### src/rtl/puf_challenge_sequencer.sv
// Challenge sequencer for the RO-PUF: expands a seed into RO-pair selections, races each pair
// and packs the sampled comparator bits into a word. Define PUF_MAJORITY_VOTE_EN for 3-race majority voting.
module puf_challenge_sequencer #(
    parameter int RESP_BITS   = 16,
    parameter int CLR_CYCLES  = 2,
    parameter int WINDOW      = 64,
    parameter int SYNC_STAGES = 2
) (
    input  logic                 clk,
    input  logic                 reset,
    input  logic                 start,
    input  logic [7:0]           challenge,
    output logic [3:0]           sel0,
    output logic [3:0]           sel1,
    output logic                 cnt_reset_n,
    input  logic                 response,
    output logic                 busy,
    output logic                 resp_valid,
    output logic [RESP_BITS-1:0] resp_word
);

`ifdef PUF_MAJORITY_VOTE_EN
    localparam int VOTES = 3;
`else
    localparam int VOTES = 1;
`endif

    localparam logic [2:0] ST_IDLE   = 3'd0;
    localparam logic [2:0] ST_CLEAR  = 3'd1;
    localparam logic [2:0] ST_RUN    = 3'd2;
    localparam logic [2:0] ST_SAMPLE = 3'd3;
    localparam logic [2:0] ST_DONE   = 3'd4;

    localparam int CNT_MAX = (WINDOW > CLR_CYCLES) ? WINDOW : CLR_CYCLES;
    localparam int CNT_W   = $clog2(CNT_MAX + 1);
    localparam int IDX_W   = (RESP_BITS > 1) ? $clog2(RESP_BITS) : 1;

    logic [2:0]             state;
    logic [2:0]             state_nxt;
    logic [CNT_W-1:0]       phase_cnt;
    logic [IDX_W-1:0]       idx;
    logic [7:0]             lfsr;
    logic [7:0]             lfsr_n;
    logic [7:0]             seed;
    logic [SYNC_STAGES-1:0] sync_q;
    logic                   resp_sync;
    logic [1:0]             vote_cnt;
    logic [1:0]             vote_bits;
    logic                   last_vote;
    logic                   last_bit;
    logic                   phase_last;
    logic                   majority;
    logic                   sample_bit;

    function automatic logic [7:0] lfsr_next(input logic [7:0] l);
        return {l[6:0], l[7] ^ l[5] ^ l[4] ^ l[3]};
    endfunction

    // Never let a ring oscillator race against itself.
    function automatic logic [3:0] pick_sel1(input logic [7:0] l);
        return (l[3:0] == l[7:4]) ? (l[7:4] ^ 4'h1) : l[7:4];
    endfunction

    assign seed       = (challenge == 8'h00) ? 8'hA5 : challenge;
    assign lfsr_n     = lfsr_next(lfsr);
    assign resp_sync  = sync_q[SYNC_STAGES-1];
    assign last_vote  = (vote_cnt == 2'(VOTES - 1));
    assign last_bit   = (idx == IDX_W'(RESP_BITS - 1));
    assign majority   = (vote_bits[0] & vote_bits[1]) |
                        (vote_bits[0] & resp_sync)    |
                        (vote_bits[1] & resp_sync);
    assign sample_bit = (VOTES == 3) ? majority : resp_sync;

    always_comb begin
        phase_last = 1'b0;
        if (state == ST_CLEAR) begin
            phase_last = (phase_cnt == CNT_W'(CLR_CYCLES - 1));
        end else if (state == ST_RUN) begin
            phase_last = (phase_cnt == CNT_W'(WINDOW - 1));
        end
    end

    always_comb begin
        state_nxt = state;
        case (state)
            ST_IDLE:   if (start) state_nxt = ST_CLEAR;
            ST_CLEAR:  if (phase_last) state_nxt = ST_RUN;
            ST_RUN:    if (phase_last) state_nxt = ST_SAMPLE;
            ST_SAMPLE: state_nxt = (last_vote && last_bit) ? ST_DONE : ST_CLEAR;
            ST_DONE:   state_nxt = ST_IDLE;
            default:   state_nxt = ST_IDLE;
        endcase
    end

    // Outputs are registered from the next state so the counter clear never glitches.
    always_ff @(posedge clk) begin
        if (reset) begin
            state       <= ST_IDLE;
            phase_cnt   <= '0;
            idx         <= '0;
            lfsr        <= 8'h00;
            sync_q      <= '0;
            vote_cnt    <= 2'd0;
            vote_bits   <= 2'b00;
            sel0        <= 4'h0;
            sel1        <= 4'h0;
            cnt_reset_n <= 1'b0;
            busy        <= 1'b0;
            resp_valid  <= 1'b0;
            resp_word   <= '0;
        end else begin
            state       <= state_nxt;
            sync_q      <= {sync_q[SYNC_STAGES-2:0], response};
            cnt_reset_n <= (state_nxt == ST_RUN);
            phase_cnt   <= (state_nxt != state) ? '0 : phase_cnt + 1'b1;
            resp_valid  <= 1'b0;
            case (state)
                ST_IDLE: begin
                    if (start) begin
                        lfsr      <= seed;
                        idx       <= '0;
                        busy      <= 1'b1;
                        resp_word <= '0;
                        vote_cnt  <= 2'd0;
                        sel0      <= seed[3:0];
                        sel1      <= pick_sel1(seed);
                    end
                end
                ST_SAMPLE: begin
                    if (last_vote) begin
                        resp_word[idx] <= sample_bit;
                        lfsr           <= lfsr_n;
                        idx            <= idx + 1'b1;
                        vote_cnt       <= 2'd0;
                        sel0           <= lfsr_n[3:0];
                        sel1           <= pick_sel1(lfsr_n);
                    end else begin
                        vote_bits[vote_cnt[0]] <= resp_sync;
                        vote_cnt               <= vote_cnt + 2'd1;
                    end
                end
                ST_DONE: begin
                    resp_valid <= 1'b1;
                    busy       <= 1'b0;
                end
                default: ;
            endcase
        end
    end

endmodule

### config.mk
export PLATFORM = ihp-sg13g2
export DESIGN_NAME = puf_challenge_sequencer
export DESIGN_NICKNAME = d
export VERILOG_FILES = /design/src/rtl/puf_challenge_sequencer.sv
export SDC_FILE = /design/constraint.sdc
export NUM_CORES = 1
export LEC_CHECK = 0
export ABC_AREA = 1
export BUFFER_PORTS_ARGS = -buffer_cell sg13g2_buf_2
export CAP_MARGIN = 10
export CORE_ASPECT_RATIO = 1.4
export CORE_MARGIN = 30
export CORE_UTILIZATION = 33
export CTS_CLUSTER_DIAMETER = 200
export DETAILED_ROUTE_END_ITERATION = 8
export RECOVER_POWER = 100
export SETUP_SLACK_MARGIN = 0.15
export SYNTH_ARGS = -nofsm -noshare
export SYNTH_HDL_FRONTEND = slang
export SYNTH_SLANG_ARGS = --single-unit
### constraint.sdc
create_clock -name clk -period 2.1 [get_ports clk]
set_input_delay 0.21 -clock clk [delete_from_list [all_inputs] [get_ports clk]]
set_output_delay 0.21 -clock clk [all_outputs]
set_load 0.005 [all_outputs]
# Word-level counts from Yosys, hierarchy flattened
# Index checks and enable logic that the tools add are counted.
[word_totals] ff_bits=53 inputBits=12 output_inout_bits=27 elab_cells=80
[classes] add_sub_neg=3 order_cmp=2 eq_ne=13 n_mux=34 bitwise_logic=5 n_reduce_logical=11
[op_table] op="$mux W16" count=2
[op_table] op="$pmux W16 S2" count=1
[op_table] op="$mux W4" count=6
[op_table] op="$mux W8" count=3
[op_table] op="$pmux W4 S2" count=3
[op_table] op="$bwmux W16" count=1
[op_table] op="$pmux W8 S2" count=1
[op_table] op="$mux W3" count=4
[op_table] op="$pmux W3 S4" count=1
[op_table] op="$eq A3 B2 Y1 const B" count=3
[op_table] op="$eq A4 B4 Y1" count=2
[op_table] op="$logic_not A8 Y1" count=1
[op_table] op="$add A7 B1 Y7 const B" count=1
[op_table] op="$eq A7 B1 Y1 const B" count=1
[op_table] op="$eq A7 B6 Y1 const B" count=1
[op_table] op="$mux W1" count=7
[op_table] op="$lt A4 B5 Y1 const B" count=1
[op_table] op="$add A4 B1 Y4 const B" count=1
[op_table] op="$demux W1 S4" count=1
[op_table] op="$eq A4 B4 Y1 const B" count=1
[op_table] op="$ge A4 B1 Y1 const B" count=1
[op_table] op="$mux W2" count=2
[op_table] op="$ne A2 B2 Y1 const B" count=2
[op_table] op="$pmux W2 S2" count=1
[op_table] op="14 further kinds" count=20

# Logic depth before layout (Yosys ltp)
# Gate-level depths: netlist (run 1).
[depth] word_depth=7 ltp_mapped=11 depth_no_buf=10

# Least setup slack after synthesis (run 1)
# No wires, ideal clock.
[synth_path] path_kind="register -> register" start="register phase_cnt[0]" end="register phase_cnt[0]" setup_time_ns=0.120 arrival_time_ns=0.950 t_required_ns=1.980 slack_ns=1.030 stages_incl_launch_ff=11 path_buffers=0 synth_period_minus_slack_ns=1.070 path_cell_list="dfrbpq_1 -> nand2_1 -> nor2b_1 -> nand2_1 -> nor2_1 -> nand2_1 -> nor3_1 -> nand2b_1 -> nand2_1 -> nand2_2 -> nor2_1"
[synth_between] elab_chain_len=7 word_cells_on_any_way=10 classes_between="add/sub (1); eq/ne (3); mux (5); reduce/logical (1)"
[synth_rtl] item="start: declaration" line_no="40" rtl="logic [CNT_W-1:0] phase_cnt;"
[synth_rtl] item="start signal: assignment" line_no="115" rtl="phase_cnt <= (state_nxt != state) ? '0 : phase_cnt + 1'b1;"
[synth_rtl] item="$eq A7 B6 Y1" line_no="79" rtl="phase_last = (phase_cnt == CNT_W'(WINDOW - 1));"
[synth_rtl] item="$mux W1" line_no="78" rtl="end else if (state == ST_RUN) begin"
[synth_rtl] item="$mux W1" line_no="76" rtl="if (state == ST_CLEAR) begin"
[synth_rtl] item="$mux W3 (on tied branches)" line_no="88, 87"
[synth_rtl] item="$pmux W3 S4" line_no="85" rtl="case (state)"
[synth_rtl] item="$ne A3 B3 Y1" line_no="115"
[synth_rtl] item="$reduce_or A2 Y1 (no line)"
# Several ways; a longest one is shown, not always the timed one.
# A chain may end at the register's enable or synchronous reset.

# Worst setup path after layout (run 1)
[layout_path] start="register state[0]" end="register resp_word[5]"
[layout_between] elab_chain_len=3 word_cells_on_any_way=7 classes_between="eq/ne (3); mux (1); reduce/logical (3)"
[layout_rtl] item="start: declaration" line_no="38" rtl="logic [2:0] state;"
[layout_rtl] item="start signal: assignment" line_no="112" rtl="state <= state_nxt;"
[layout_rtl] item="$eq A3 B2 Y1 / $logic_not A3 Y1 (equally long branches)" line_no="117" rtl="case (state)"
[layout_rtl] item="$ne A2 B2 Y1 (no line) / $reduce_bool A2 Y1 (equally long branches)"
[layout_rtl] item="$reduce_and A3 Y1 (no line)"
[layout_rtl] item="end signal: indexed assignment" line_no="131" rtl="resp_word[idx] <= sample_bit;"
[layout_rtl] item="end: declaration" line_no="19" rtl="output logic [RESP_BITS-1:0] resp_word"
# Several ways; a longest one is shown, not always the timed one.

==> flow_results.xml, run 1 <==
<?xml version="1.0" encoding="UTF-8"?>
<metrics>
  <group name="die">
    <metric name="die_width" unit="um">158.9</metric>
    <metric name="die_area" unit="um2">31540</metric>
    <metric name="num_io_pins" unit="">39</metric>
    <metric name="core_area" unit="um2">13390</metric>
    <metric name="floorplan.rows" unit="">36</metric>
    <metric name="die_y" unit="um">198.5</metric>
    <metric name="taps" unit="">0</metric>
    <metric name="initial_utilization" unit="">0.3375</metric>
  </group>
  <group name="global_routing">
    <metric name="groute.usage.overall" unit="">0.03763</metric>
    <metric name="metal2_layer_usage_reported_by_global_route" unit="">0.1098</metric>
    <metric name="first_global_vias" unit="">2158</metric>
    <metric name="metal3_usage" unit="">0.04864</metric>
    <metric name="grt_start_max_net_pins" unit="">9</metric>
    <metric name="grt_most_used_layer" unit="">Metal2</metric>
    <metric name="grt_first_pass_wirelength" unit="um">13460</metric>
    <metric name="global_route_congestion_overflow_total" unit="">0</metric>
    <metric name="grtUsagemetal4" unit="">0</metric>
    <metric name="grt_antenna_before_repair" unit="">0</metric>
  </group>
  <group name="synth">
    <metric name="fraction_of_the_yosys_area_taken_by_sequential_cells" unit="">0.4986</metric>
    <metric name="ys_ff_latch" unit="">46</metric>
    <metric name="yosys_warnings" unit="">1</metric>
    <metric name="syn_inst" unit="">317</metric>
    <metric name="yosysUniqueCellTypes" unit="">23</metric>
    <metric name="syn_area_per_cell" unit="um2">14.26</metric>
    <metric name="dominant_combinational_cell_family_by_area_after_synthesis" unit="">simple AND/OR/NAND/NOR gates</metric>
    <metric name="post_synth_xor_area_fraction" unit="">0.03533</metric>
    <metric name="post_synthesis_compound_gate_area_fraction" unit="">0.1457</metric>
    <metric name="syn_area" unit="um2">4520</metric>
    <metric name="synth_top_cell_by_area" unit="">sg13g2_dfrbpq_1</metric>
    <metric name="synth_largest_type_area_fraction" unit="">0.4986</metric>
    <metric name="post_synth_and_or_nand_nor_area_fraction" unit="">0.2561</metric>
    <metric name="post_synth_mux_area_share" unit="">0</metric>
    <metric name="synth.area.top_cells" unit="">sg13g2_dfrbpq_1 (50%), sg13g2_nand2_1 (9.0%), sg13g2_a21oi_1 (8.0%), sg13g2_nor2_1 (7.1%), sg13g2_o21ai_1 (6.2%)</metric>
  </group>
  <group name="clock_network">
    <metric name="cts.htree.levels" unit="">3</metric>
    <metric name="post_cts_hold_buffer_count" unit="">0</metric>
    <metric name="maximum_buffer_depth_of_the_clock_tree" unit="">2</metric>
    <metric name="cts.sink_count" unit="">46</metric>
    <metric name="cts_tree" unit="">built</metric>
    <metric name="clkTransAtPathRegs" unit="ps">40</metric>
    <metric name="cts_resized" unit="">0</metric>
    <metric name="clkLatencyLatePin" unit="ps">230</metric>
    <metric name="post-cts-setup-buffers" unit="">0</metric>
    <metric name="root_buffer" unit="">sg13g2_buf_4</metric>
    <metric name="numCtsBuffers" unit="">9</metric>
  </group>
  <group name="timing">
    <metric name="timing.setup.tns" unit="ps">0</metric>
    <metric name="worst_slack" unit="ps">451.2</metric>
    <metric name="maxSlewHeadroom" unit="">0.8892</metric>
    <metric name="final-setup-viol-count" unit="">0</metric>
    <metric name="finalCritPeriodShare" unit="">0.7851</metric>
    <metric name="achievable-frequency" unit="MHz">606.5</metric>
    <metric name="number_of_max_fanout_violations_in_the_final_report" unit="">0</metric>
    <metric name="drv_slew" unit="">0</metric>
    <metric name="worst_slew_pin_slew" unit="ps">277.8</metric>
    <metric name="hold_viol" unit="">0</metric>
    <metric name="rsz0062_at_grt" unit="">false</metric>
    <metric name="layout_min_cycle_time" unit="ps">1649</metric>
    <metric name="finalClockSkew" unit="ps">5.929</metric>
  </group>
  <group name="setup_path">
    <metric name="worst-r2r-cell-count" unit="">10</metric>
    <metric name="critical_path.endpoint_type" unit="">flop</metric>
    <metric name="critPathKind" unit="">reg2reg</metric>
    <metric name="r2r_start" unit="">state[0]$_SDFF_PP0_</metric>
    <metric name="r2r_setup_slack" unit="ps">450</metric>
    <metric name="required" unit="ps">2210</metric>
    <metric name="crit-reg2reg-capture" unit="">resp_word[5]$_SDFFE_PP0P_</metric>
    <metric name="timing.critical_path.from_type" unit="">flop</metric>
    <metric name="crit_fanout" unit="">8</metric>
    <metric name="cp_arrival" unit="ps">1760</metric>
  </group>
  <group name="routing">
    <metric name="final_antenna_net_count" unit="">0</metric>
    <metric name="dr_wl_metal3" unit="um">3237</metric>
    <metric name="post_dr_vias_cell" unit="">5.261</metric>
    <metric name="first_drt_iteration_drcs" unit="">77</metric>
    <metric name="routed_wl" unit="um">8453</metric>
    <metric name="drtPass1Iterations" unit="">4</metric>
    <metric name="route.detailed.drc" unit="">0</metric>
    <metric name="detailroute.via_count" unit="">2136</metric>
    <metric name="routed_wire_length_per_instance" unit="um">20.82</metric>
    <metric name="dr_wl_metal4" unit="um">123</metric>
    <metric name="wirelength_metal2" unit="um">5091</metric>
  </group>
  <group name="place">
    <metric name="placed_cells_incl_taps" unit="">395</metric>
    <metric name="placement.io_buffers" unit="">38</metric>
    <metric name="place.gp.congestion" unit="">0.4922</metric>
    <metric name="dpl_wire_length" unit="um">6957</metric>
    <metric name="dpl_worst_slack" unit="ps">609.7</metric>
  </group>
  <group name="run_status">
    <metric name="status" unit="">finished clean</metric>
  </group>
  <group name="finish">
    <metric name="area.growth.synth_to_final" unit="%">15.46</metric>
    <metric name="mostFrequentLayoutCell" unit="">sg13g2_nand2_1</metric>
    <metric name="multi_input_comb_area" unit="um2">1965</metric>
    <metric name="layout_common_cells" unit="">sg13g2_nand2_1 (58), sg13g2_dfrbpq_1 (46), sg13g2_tiehi (46)</metric>
    <metric name="seq_area" unit="um2">2253</metric>
    <metric name="fillCellCount" unit="">923</metric>
    <metric name="post_route_cells_drive_above_1_share" unit="">0.04926</metric>
    <metric name="antenna_cells" unit="">0</metric>
    <metric name="final_cell_count_no_fill" unit="">406</metric>
    <metric name="nets" unit="">418</metric>
  </group>
  <group name="worst_hold_path">
    <metric name="min_from" unit="">response</metric>
    <metric name="holdPathStages" unit="">2</metric>
    <metric name="hold_path.class" unit="">in2reg</metric>
    <metric name="hold_path_end" unit="">sync_q[0]$_SDFF_PP0_</metric>
  </group>
  <group name="run">
    <metric name="max_cap_viol_count" unit="">0</metric>
  </group>
  <group name="pwr">
    <metric name="total_leakage_power" unit="uW">0.5117</metric>
    <metric name="pwr_density_cell" unit="nW/um2">340.1</metric>
    <metric name="vdd.ir_drop.worst" unit="mV">1.828</metric>
  </group>
</metrics>
worst max-delay path: stages (launching register included):
cell and delay (ps):
sg13g2_dfrbpq_1 210, sg13g2_nand2_1 80, sg13g2_nor2_1 180, sg13g2_nand3_1 140, sg13g2_nand2_1 170, sg13g2_buf_1 170
sg13g2_buf_1 180, sg13g2_buf_1 200, sg13g2_o21ai_1 90, sg13g2_nand2_1 40, sg13g2_a21oi_1 60
metrics by stage:
step | total power, uW | instance area (um2) | hold WS (ps) | utilization
final | 1775 | 5218 | 131.9 | 0.3897
after global routing | 1849 | 5218 | 102.3 | 0.3897
after CTS | 1799 | 5280 | 115.9 | 0.3943
after detailed placement | 1449 | 5138 | 249.7 | 0.3837
after global placement | 1446 | 5138 | 249.9 | 0.3837
after floorplan | 1390 | 4846 | 246.4 | -
cell type report:
cell class | count | area share
Tie cell | 46 | 0.06398
Inverter | 22 | 0.02295
Clock buffer | 9 | 0.02503
Clock inverter | 2 | 0.002086
Multi-Input combinational cell | 228 | 0.3766
Timing Repair Buffer | 53 | 0.07754
Sequential cell | 46 | 0.4318
cells in the mapped netlist:
library cell / count
sg13g2_nand2_1: 56
sg13g2_dfrbpq_1: 46
sg13g2_nor2_1: 44
sg13g2_a21oi_1: 40
sg13g2_o21ai_1: 31
sg13g2_inv_1: 22
sg13g2_buf_1: 18
sg13g2_nand3_1: 11
sg13g2_nor2b_1: 9
sg13g2_nor3_1: 9
sg13g2_xnor2_1: 8
sg13g2_nand2b_1: 5
sg13g2_xor2_1: 3
sg13g2_and2_1: 2
sg13g2_and3_1: 2
sg13g2_nand2_2: 2
sg13g2_nand3b_1: 2
sg13g2_nor4_1: 2
sg13g2_a221oi_1: 1
sg13g2_buf_2: 1
sg13g2_buf_8: 1
sg13g2_nor2_2: 1
sg13g2_tiehi: 1
worst max path at each step:
stage	from	end	slack (ps)
5_1_grt	state[0]$_SDFF_PP0_	resp_word[13]$_SDFFE_PP0P_	290
4_1_cts	state[1]$_SDFF_PP0_	resp_word[5]$_SDFFE_PP0P_	590
6_report	state[0]$_SDFF_PP0_	resp_word[5]$_SDFFE_PP0P_	450
3_3_place_gp	start	resp_word[12]$_SDFFE_PP0P_	680
3_5_place_dp	state[1]$_SDFF_PP0_	resp_word[5]$_SDFFE_PP0P_	610
2_1_floorplan	phase_cnt[0]$_SDFF_PP0_	phase_cnt[0]$_SDFF_PP0_	1030
kinds of logic after synthesis:
kind of cell	Yosys count
and+or+nand+nor	145
DFF	46
AOI/OAI and AO/OA	72
other	1
xor gates and xnor gates	11
buffers and inverters	42
power breakdown:
| part | internal [uW] | switching (uW) | total, uW |
|---|---|---|---|
| clock | 160 | 187 | 348 |
| combinational | 62.9 | 113 | 176 |
| sequential | 1230 | 21.7 | 1250 |
| total | 1450 | 322 | 1770 |
state kept, by name, summed over array words and instances, names as in the netlist, 3 cells and up:
signal     count
resp_word     16
phase_cnt      7
idx            4
sel1           4
sel0           3
state          3
per-layer routing:
| layer | part of all wire | vias up |
|---|---|---|
| Metal5 | 0 | - |
| Metal3 | 0.38 | 18 |
| Metal1 | - | 1193 |
| Metal4 | 0.015 | 0 |
| Metal2 | 0.60 | 925 |
Power figures use the tool's default switching activity.
==> inputs of run 2 (changes only) <==
Settings changed: ABC_AREA 1 to 0.
Clock period 2.1 ns to 1.5 ns, I/O delays scaled along.
==> flow_results.xml, run 2 <==
<?xml version="1.0" encoding="UTF-8"?>
<metrics>
  <group name="global_routing">
    <metric name="first_global_vias" unit="">2288</metric>
    <metric name="grt_start_max_net_pins" unit="">9</metric>
    <metric name="global_route_congestion_overflow_total" unit="">0</metric>
    <metric name="grt_first_pass_wirelength" unit="um">15130</metric>
    <metric name="grt_antenna_before_repair" unit="">0</metric>
    <metric name="groute.usage.overall" unit="">0.04148</metric>
  </group>
  <group name="setup_path">
    <metric name="cp_arrival" unit="ps">1380</metric>
    <metric name="setup.worst_path.start" unit="">state[0]$_SDFF_PP0_</metric>
    <metric name="worstSetupPathDepth" unit="">7</metric>
    <metric name="critPathKind" unit="">reg2reg</metric>
    <metric name="required" unit="ps">1550</metric>
    <metric name="worst_setup_path_endpoint" unit="">lfsr[4]$_SDFFE_PP0P_</metric>
    <metric name="r2r_start" unit="">state[0]$_SDFF_PP0_</metric>
    <metric name="timing.critical_path.cells" unit="">nor2_1 &gt; a22oi_1 &gt; or2_1 &gt; buf_2 &gt; buf_8 &gt; nor2_1 &gt; nor3_1</metric>
    <metric name="critical_path.slowest_cell" unit="">sg13g2_dfrbpq_1</metric>
    <metric name="crit-reg2reg-capture" unit="">lfsr[4]$_SDFFE_PP0P_</metric>
    <metric name="cpPeakStageDelay" unit="ps">230</metric>
    <metric name="timing.critical_path.max_delay_family" unit="">simple AND/OR/NAND/NOR gates</metric>
    <metric name="critical_path.endpoint_type" unit="">flop</metric>
    <metric name="crit_fanout" unit="">8</metric>
    <metric name="path_common_cell" unit="">sg13g2_nor2_1</metric>
    <metric name="r2r_setup_slack" unit="ps">170</metric>
    <metric name="timing.critical_path.from_type" unit="">flop</metric>
    <metric name="worstPathBufferInverterCount" unit="">2</metric>
    <metric name="worst-r2r-cell-count" unit="">7</metric>
  </group>
  <group name="pwr">
    <metric name="totalPowerFinal" unit="uW">2760</metric>
    <metric name="vdd.ir_drop.worst" unit="mV">3.158</metric>
    <metric name="total_leakage_power" unit="uW">0.5491</metric>
    <metric name="pwr_density_cell" unit="nW/um2">501.6</metric>
  </group>
  <group name="synth">
    <metric name="synth_largest_type_area_fraction" unit="">0.4735</metric>
    <metric name="yosys_warnings" unit="">1</metric>
    <metric name="post_synth_xor_area_fraction" unit="">0.04575</metric>
    <metric name="syn_inst" unit="">295</metric>
    <metric name="dominant_combinational_cell_family_by_area_after_synthesis" unit="">simple AND/OR/NAND/NOR gates</metric>
    <metric name="synth_top_cell_by_area" unit="">sg13g2_dfrbpq_1</metric>
    <metric name="yosys.cell_count.top_type" unit="">sg13g2_dfrbpq_1</metric>
    <metric name="post_synthesis_compound_gate_area_fraction" unit="">0.1490</metric>
    <metric name="syn_area" unit="um2">4759</metric>
    <metric name="yosysUniqueCellTypes" unit="">35</metric>
    <metric name="yosys-top-cells-count" unit="">sg13g2_dfrbpq_1 (46), sg13g2_a21oi_1 (45), sg13g2_o21ai_1 (25)</metric>
    <metric name="synth.area.top_cells" unit="">sg13g2_dfrbpq_1 (47%), sg13g2_a21oi_1 (8.6%), sg13g2_o21ai_1 (4.8%), sg13g2_nor2_1 (3.7%), sg13g2_nand2_1 (3.4%)</metric>
    <metric name="syn_area_per_cell" unit="um2">16.13</metric>
    <metric name="post_synth_and_or_nand_nor_area_fraction" unit="">0.2455</metric>
    <metric name="fraction_of_the_yosys_area_taken_by_sequential_cells" unit="">0.4735</metric>
    <metric name="ys_ff_latch" unit="">46</metric>
    <metric name="post_synth_mux_area_share" unit="">0.01906</metric>
    <metric name="dominantRegCellSynth" unit="">sg13g2_dfrbpq_1</metric>
  </group>
  <group name="timing">
    <metric name="layout_min_cycle_time" unit="ps">1326</metric>
    <metric name="maxSlewHeadroom" unit="">0.8891</metric>
    <metric name="number_of_max_fanout_violations_in_the_final_report" unit="">0</metric>
    <metric name="final-setup-viol-count" unit="">0</metric>
    <metric name="rsz0062_at_grt" unit="">false</metric>
    <metric name="drv_slew" unit="">0</metric>
    <metric name="achievable-frequency" unit="MHz">754.4</metric>
    <metric name="timing.setup.tns" unit="ps">0</metric>
    <metric name="worst_slack" unit="ps">174.5</metric>
    <metric name="hold_viol" unit="">0</metric>
    <metric name="worst_slew_pin_slew" unit="ps">278.0</metric>
    <metric name="finalCritPeriodShare" unit="">0.8837</metric>
    <metric name="finalClockSkew" unit="ps">3.027</metric>
  </group>
  <group name="finish">
    <metric name="max_flop_register" unit="">resp_word</metric>
    <metric name="max_reg_flops" unit="">16</metric>
    <metric name="post_route_cells_drive_above_1_share" unit="">0.09067</metric>
    <metric name="seq_area" unit="um2">2253</metric>
    <metric name="area.growth.synth_to_final" unit="%">15.59</metric>
    <metric name="nets" unit="">398</metric>
    <metric name="layout_common_cells" unit="">sg13g2_dfrbpq_1 (46), sg13g2_tiehi (46), sg13g2_buf_1 (46)</metric>
    <metric name="biggestRegsByFlops" unit="">resp_word (16), phase_cnt (7)</metric>
    <metric name="multi_input_comb_area" unit="um2">2163</metric>
    <metric name="design_area" unit="um2">5501</metric>
    <metric name="antenna_cells" unit="">0</metric>
    <metric name="fillCellCount" unit="">926</metric>
    <metric name="final_cell_count_no_fill" unit="">386</metric>
  </group>
  <group name="die">
    <metric name="num_io_pins" unit="">39</metric>
    <metric name="initial_utilization" unit="">0.3376</metric>
    <metric name="die_width" unit="um">161.5</metric>
    <metric name="die_y" unit="um">202.1</metric>
    <metric name="taps" unit="">0</metric>
    <metric name="floorplan.rows" unit="">37</metric>
    <metric name="die_area" unit="um2">32640</metric>
    <metric name="core_area" unit="um2">14100</metric>
  </group>
  <group name="run">
    <metric name="max_cap_viol_count" unit="">0</metric>
  </group>
  <group name="clock_network">
    <metric name="cts_tree" unit="">built</metric>
    <metric name="cts.htree.levels" unit="">3</metric>
    <metric name="post_cts_hold_buffer_count" unit="">0</metric>
    <metric name="clkTransAtPathRegs" unit="ps">30</metric>
    <metric name="cts.sink_count" unit="">46</metric>
    <metric name="clkLatencyLatePin" unit="ps">180</metric>
    <metric name="root_buffer" unit="">sg13g2_buf_8</metric>
    <metric name="maximum_buffer_depth_of_the_clock_tree" unit="">2</metric>
    <metric name="numCtsBuffers" unit="">9</metric>
  </group>
  <group name="routing">
    <metric name="routed_wl" unit="um">9592</metric>
    <metric name="dr_wl_metal3" unit="um">3923</metric>
    <metric name="wirelength_metal2" unit="um">5474</metric>
    <metric name="dr_wl_metal4" unit="um">194</metric>
    <metric name="routed_wire_length_per_instance" unit="um">24.85</metric>
    <metric name="detailroute.via_count" unit="">2240</metric>
    <metric name="drtPass1Iterations" unit="">4</metric>
    <metric name="final_antenna_net_count" unit="">0</metric>
    <metric name="post_dr_vias_cell" unit="">5.803</metric>
    <metric name="first_drt_iteration_drcs" unit="">120</metric>
    <metric name="route.detailed.drc" unit="">0</metric>
  </group>
  <group name="place">
    <metric name="dpl_worst_slack" unit="ps">224.4</metric>
    <metric name="dpl-instance-area" unit="um2">5336</metric>
    <metric name="placed_cells_incl_taps" unit="">374</metric>
    <metric name="place.gp.congestion" unit="">0.4974</metric>
    <metric name="dpl_wire_length" unit="um">7662</metric>
    <metric name="placement.io_buffers" unit="">38</metric>
  </group>
  <group name="run_status">
    <metric name="status" unit="">finished clean</metric>
  </group>
  <group name="worst_hold_path">
    <metric name="hold_path.class" unit="">in2reg</metric>
  </group>
</metrics>
[run 2: kinds of logic after synthesis]
family          after synthesis
other cells                   1
mux                           5
buf+inv                      33
compound gates               76
xor+xnor                     15
flops                        46
simple gates                119
[run 2: worst min-delay path by stage]
| stage | cells past startpoint | slack (ps) | to | startpoint |
|---|---|---|---|---|
| after floorplan | 1 | 240 | sync_q[0]$_SDFF_PP0_ | response |
| after global placement | 1 | 250 | sync_q[1]$_SDFF_PP0_ | sync_q[0]$_SDFF_PP0_ |
| after detailed placement | 1 | 250 | sync_q[1]$_SDFF_PP0_ | sync_q[0]$_SDFF_PP0_ |
| after CTS | 2 | 110 | sync_q[0]$_SDFF_PP0_ | response |
| after global routing | 2 | 110 | sync_q[0]$_SDFF_PP0_ | response |
| final | 2 | 120 | sync_q[0]$_SDFF_PP0_ | response |
[run 2: power breakdown]
part           internal [uW]  total (uW)  switching [uW]
Sequential              1720        1750            33.4
Clock                    445         760             315
Combinational            100         249             149
[run 2: cell type report]
| class | count | share of cell area |
|---|---|---|
| flip-flops and latches | 46 | 0.4096 |
| multi-input cells | 215 | 0.3931 |
| repair buffers | 61 | 0.08905 |
| tie cells | 46 | 0.06069 |
| clock buffers | 9 | 0.03859 |
| inverters | 7 | 0.006926 |
| clock inverters | 2 | 0.001979 |
[run 2: timing repair]
action | CTS | global route
setup endpoints to repair | 0 | 9
gates resized for setup | 0 | 2
setup buffers | 0 | 1
endpoints found under the hold margin | 0 | 0
[run 2: routing by layer]
metal	track usage	vias to the layer above	share of wire
Metal5	0	-	0
Metal4	0	0	0.020
Metal1	-	1189	-
Metal3	0.05719	40	0.41
Metal2	0.1150	1011	0.57
[run 2: metrics by stage]
stage | hold slack (ps) | utilization
3_3_place_gp | 247.9 | 0.3785
5_1_grt | 107.5 | 0.3902
3_5_place_dp | 251.8 | 0.3785
6_report | 122.2 | 0.3902
2_1_floorplan | 240.1 | -
4_1_cts | 110.4 | 0.3943
==> inputs of run 3 (changes only) <==
Settings changed: CORE_ASPECT_RATIO 1.4 to 0.6.
==> flow_results.xml, run 3 (same netlist as run 2, synthesis figures left out) <==
<?xml version="1.0" encoding="UTF-8"?>
<metrics>
  <group name="clock_network">
    <metric name="cts.htree.levels" unit="">3</metric>
    <metric name="clkTransAtPathRegs" unit="ps">30</metric>
    <metric name="root_buffer" unit="">sg13g2_buf_8</metric>
    <metric name="maximum_buffer_depth_of_the_clock_tree" unit="">2</metric>
    <metric name="cts.sink_count" unit="">46</metric>
    <metric name="numCtsBuffers" unit="">9</metric>
    <metric name="post_cts_hold_buffer_count" unit="">0</metric>
    <metric name="clkLatencyLatePin" unit="ps">180</metric>
    <metric name="cts_tree" unit="">built</metric>
  </group>
  <group name="setup_path">
    <metric name="worst-r2r-cell-count" unit="">6</metric>
    <metric name="critical_path.slowest_cell" unit="">sg13g2_dfrbpq_1</metric>
    <metric name="cpPeakStageDelay" unit="ps">260</metric>
    <metric name="required" unit="ps">1540</metric>
    <metric name="crit_fanout" unit="">8</metric>
    <metric name="critPathKind" unit="">reg2reg</metric>
    <metric name="timing.critical_path.cells" unit="">and2_1 &gt; nand3b_1 &gt; nor4_2 &gt; buf_1 &gt; nand2_1 &gt; a21oi_1</metric>
    <metric name="timing.critical_path.from_type" unit="">flop</metric>
    <metric name="critical_path.endpoint_type" unit="">flop</metric>
    <metric name="timing.critical_path.max_delay_family" unit="">simple AND/OR/NAND/NOR gates</metric>
    <metric name="r2r_setup_slack" unit="ps">190</metric>
    <metric name="r2r_start" unit="">state[0]$_SDFF_PP0_</metric>
    <metric name="cp_arrival" unit="ps">1340</metric>
    <metric name="crit-reg2reg-capture" unit="">resp_word[11]$_SDFFE_PP0P_</metric>
    <metric name="worstPathBufferInverterCount" unit="">1</metric>
  </group>
  <group name="pwr">
    <metric name="total_leakage_power" unit="uW">0.5489</metric>
    <metric name="pwr_density_cell" unit="nW/um2">498.2</metric>
    <metric name="p_int" unit="uW">2258</metric>
    <metric name="totalPowerFinal" unit="uW">2755</metric>
    <metric name="total_switching_power" unit="uW">497.2</metric>
    <metric name="power.share.combinational" unit="">0.089</metric>
    <metric name="power.share.switching" unit="">0.1805</metric>
    <metric name="clockPowerShare" unit="">0.275</metric>
    <metric name="seq_power_share" unit="">0.636</metric>
    <metric name="vdd.ir_drop.worst" unit="mV">6.441</metric>
  </group>
  <group name="timing">
    <metric name="rsz0062_at_grt" unit="">true</metric>
    <metric name="finalClockSkew" unit="ps">2.195</metric>
    <metric name="timing.setup.tns" unit="ps">0</metric>
    <metric name="finalCritPeriodShare" unit="">0.8700</metric>
    <metric name="final-setup-viol-count" unit="">0</metric>
    <metric name="number_of_max_fanout_violations_in_the_final_report" unit="">0</metric>
    <metric name="drv_slew" unit="">0</metric>
    <metric name="hold_viol" unit="">0</metric>
    <metric name="achievable-frequency" unit="MHz">766.3</metric>
    <metric name="maxSlewHeadroom" unit="">0.8857</metric>
    <metric name="layout_min_cycle_time" unit="ps">1305</metric>
    <metric name="worst_slew_pin_slew" unit="ps">286.5</metric>
  </group>
  <group name="place">
    <metric name="placement.io_buffers" unit="">38</metric>
    <metric name="dpl_wire_length" unit="um">7835</metric>
    <metric name="place.gp.congestion" unit="">0.5217</metric>
  </group>
  <group name="routing">
    <metric name="drtPass1Iterations" unit="">4</metric>
    <metric name="route.detailed.drc" unit="">0</metric>
    <metric name="routed_wl" unit="um">9861</metric>
    <metric name="routed_wire_length_per_instance" unit="um">25.22</metric>
    <metric name="detailroute.via_count" unit="">2259</metric>
    <metric name="post_dr_vias_cell" unit="">5.777</metric>
    <metric name="final_antenna_net_count" unit="">0</metric>
    <metric name="first_drt_iteration_drcs" unit="">126</metric>
  </group>
  <group name="run_status">
    <metric name="status" unit="">finished clean</metric>
  </group>
  <group name="worst_hold_path">
    <metric name="hold_path.class" unit="">in2reg</metric>
    <metric name="holdPathStages" unit="">2</metric>
    <metric name="min_from" unit="">response</metric>
    <metric name="hold_path_end" unit="">sync_q[0]$_SDFF_PP0_</metric>
  </group>
  <group name="finish">
    <metric name="mostFrequentLayoutCell" unit="">sg13g2_buf_1</metric>
    <metric name="fin_util" unit="">0.3944</metric>
    <metric name="antenna_cells" unit="">0</metric>
    <metric name="max_flop_register" unit="">resp_word</metric>
    <metric name="fillCellCount" unit="">901</metric>
    <metric name="layout_common_cells" unit="">sg13g2_buf_1 (54), sg13g2_a21oi_1 (46), sg13g2_dfrbpq_1 (46), sg13g2_tiehi (46), sg13g2_o21ai_1 (25)</metric>
    <metric name="max_reg_flops" unit="">16</metric>
    <metric name="post_route_cells_drive_above_1_share" unit="">0.08184</metric>
    <metric name="biggestRegsByFlops" unit="">resp_word (16), phase_cnt (7)</metric>
    <metric name="area.growth.synth_to_final" unit="%">16.20</metric>
    <metric name="nets" unit="">403</metric>
  </group>
  <group name="die">
    <metric name="die_y" unit="um">153.0</metric>
    <metric name="taps" unit="">0</metric>
    <metric name="die_width" unit="um">215.0</metric>
    <metric name="die_area" unit="um2">32900</metric>
    <metric name="floorplan.rows" unit="">24</metric>
    <metric name="core_area" unit="um2">14020</metric>
    <metric name="num_io_pins" unit="">39</metric>
    <metric name="initial_utilization" unit="">0.3394</metric>
  </group>
  <group name="global_routing">
    <metric name="grt_first_pass_wirelength" unit="um">15080</metric>
    <metric name="grt_start_max_net_pins" unit="">9</metric>
    <metric name="grt_antenna_before_repair" unit="">0</metric>
    <metric name="global_route_congestion_overflow_total" unit="">0</metric>
    <metric name="groute.usage.overall" unit="">0.04047</metric>
    <metric name="first_global_vias" unit="">2356</metric>
  </group>
  <group name="run">
    <metric name="max_cap_viol_count" unit="">0</metric>
  </group>
</metrics>
## run 3: layout make-up
type,instances,area [um2],area share
repair buffers,66,520.7,0.09416
flip-flops and latches,46,2253,0.4075
clock buffers,9,212.3,0.03839
multi-input cells,215,2161,0.3907
inverters,7,38.10,0.006890
clock inverters,2,10.89,0.001969
tie cells,46,333.8,0.06037
## run 3: how the worst max path moves through the flow
stage                     cells past startpoint  slack [ps]                          to                start
after global routing                          6          90        sel0[0]$_SDFFE_PP0P_  state[0]$_SDFF_PP0_
final                                         6         190  resp_word[11]$_SDFFE_PP0P_  state[0]$_SDFF_PP0_
after floorplan                               8         420        sel0[0]$_SDFFE_PP0P_  state[0]$_SDFF_PP0_
after global placement                        6         290  resp_word[12]$_SDFFE_PP0P_  state[2]$_SDFF_PP0_
after CTS                                     6         220  resp_word[12]$_SDFFE_PP0P_  state[0]$_SDFF_PP0_
after detailed placement                      6         240  resp_word[12]$_SDFFE_PP0P_  state[0]$_SDFF_PP0_
## run 3: timing repair
action                                  4_1_cts  5_1_grt
setup buffers                                 0        4
gates resized for setup                       0        1
endpoints found under the setup margin        0       10
## run 3: power by group through the flow
stage | clock network [uW] | logic (uW) | registers [uW]
floorplan | 0 | 206 | 1760
global placement | 0 | 246 | 1770
detailed placement | 0 | 249 | 1770
CTS | 785 | 251 | 1750
global route | 827 | 276 | 1760
finish | 758 | 245 | 1750
## run 3: through the flow
stage	area [um2]	instances	hold slack [ps]	worst slack, ps
floorplan	5086	340	240.1	415.8
detailed placement	5347	376	250.6	243.3
CTS	5570	387	108.8	220.4
global placement	5347	376	251.4	288.0
global route	5530	391	104.8	90.41
finish	5530	391	123.2	195.0
## run 3: routing by layer
metal	share of wire	up-vias	track usage	wire length, um
Metal3	0.52	34	0.07683	5130
Metal2	0.47	1017	0.08550	4600
Metal5	0	-	0	0
Metal1	-	1208	-	-
Metal4	0.013	0	0	130
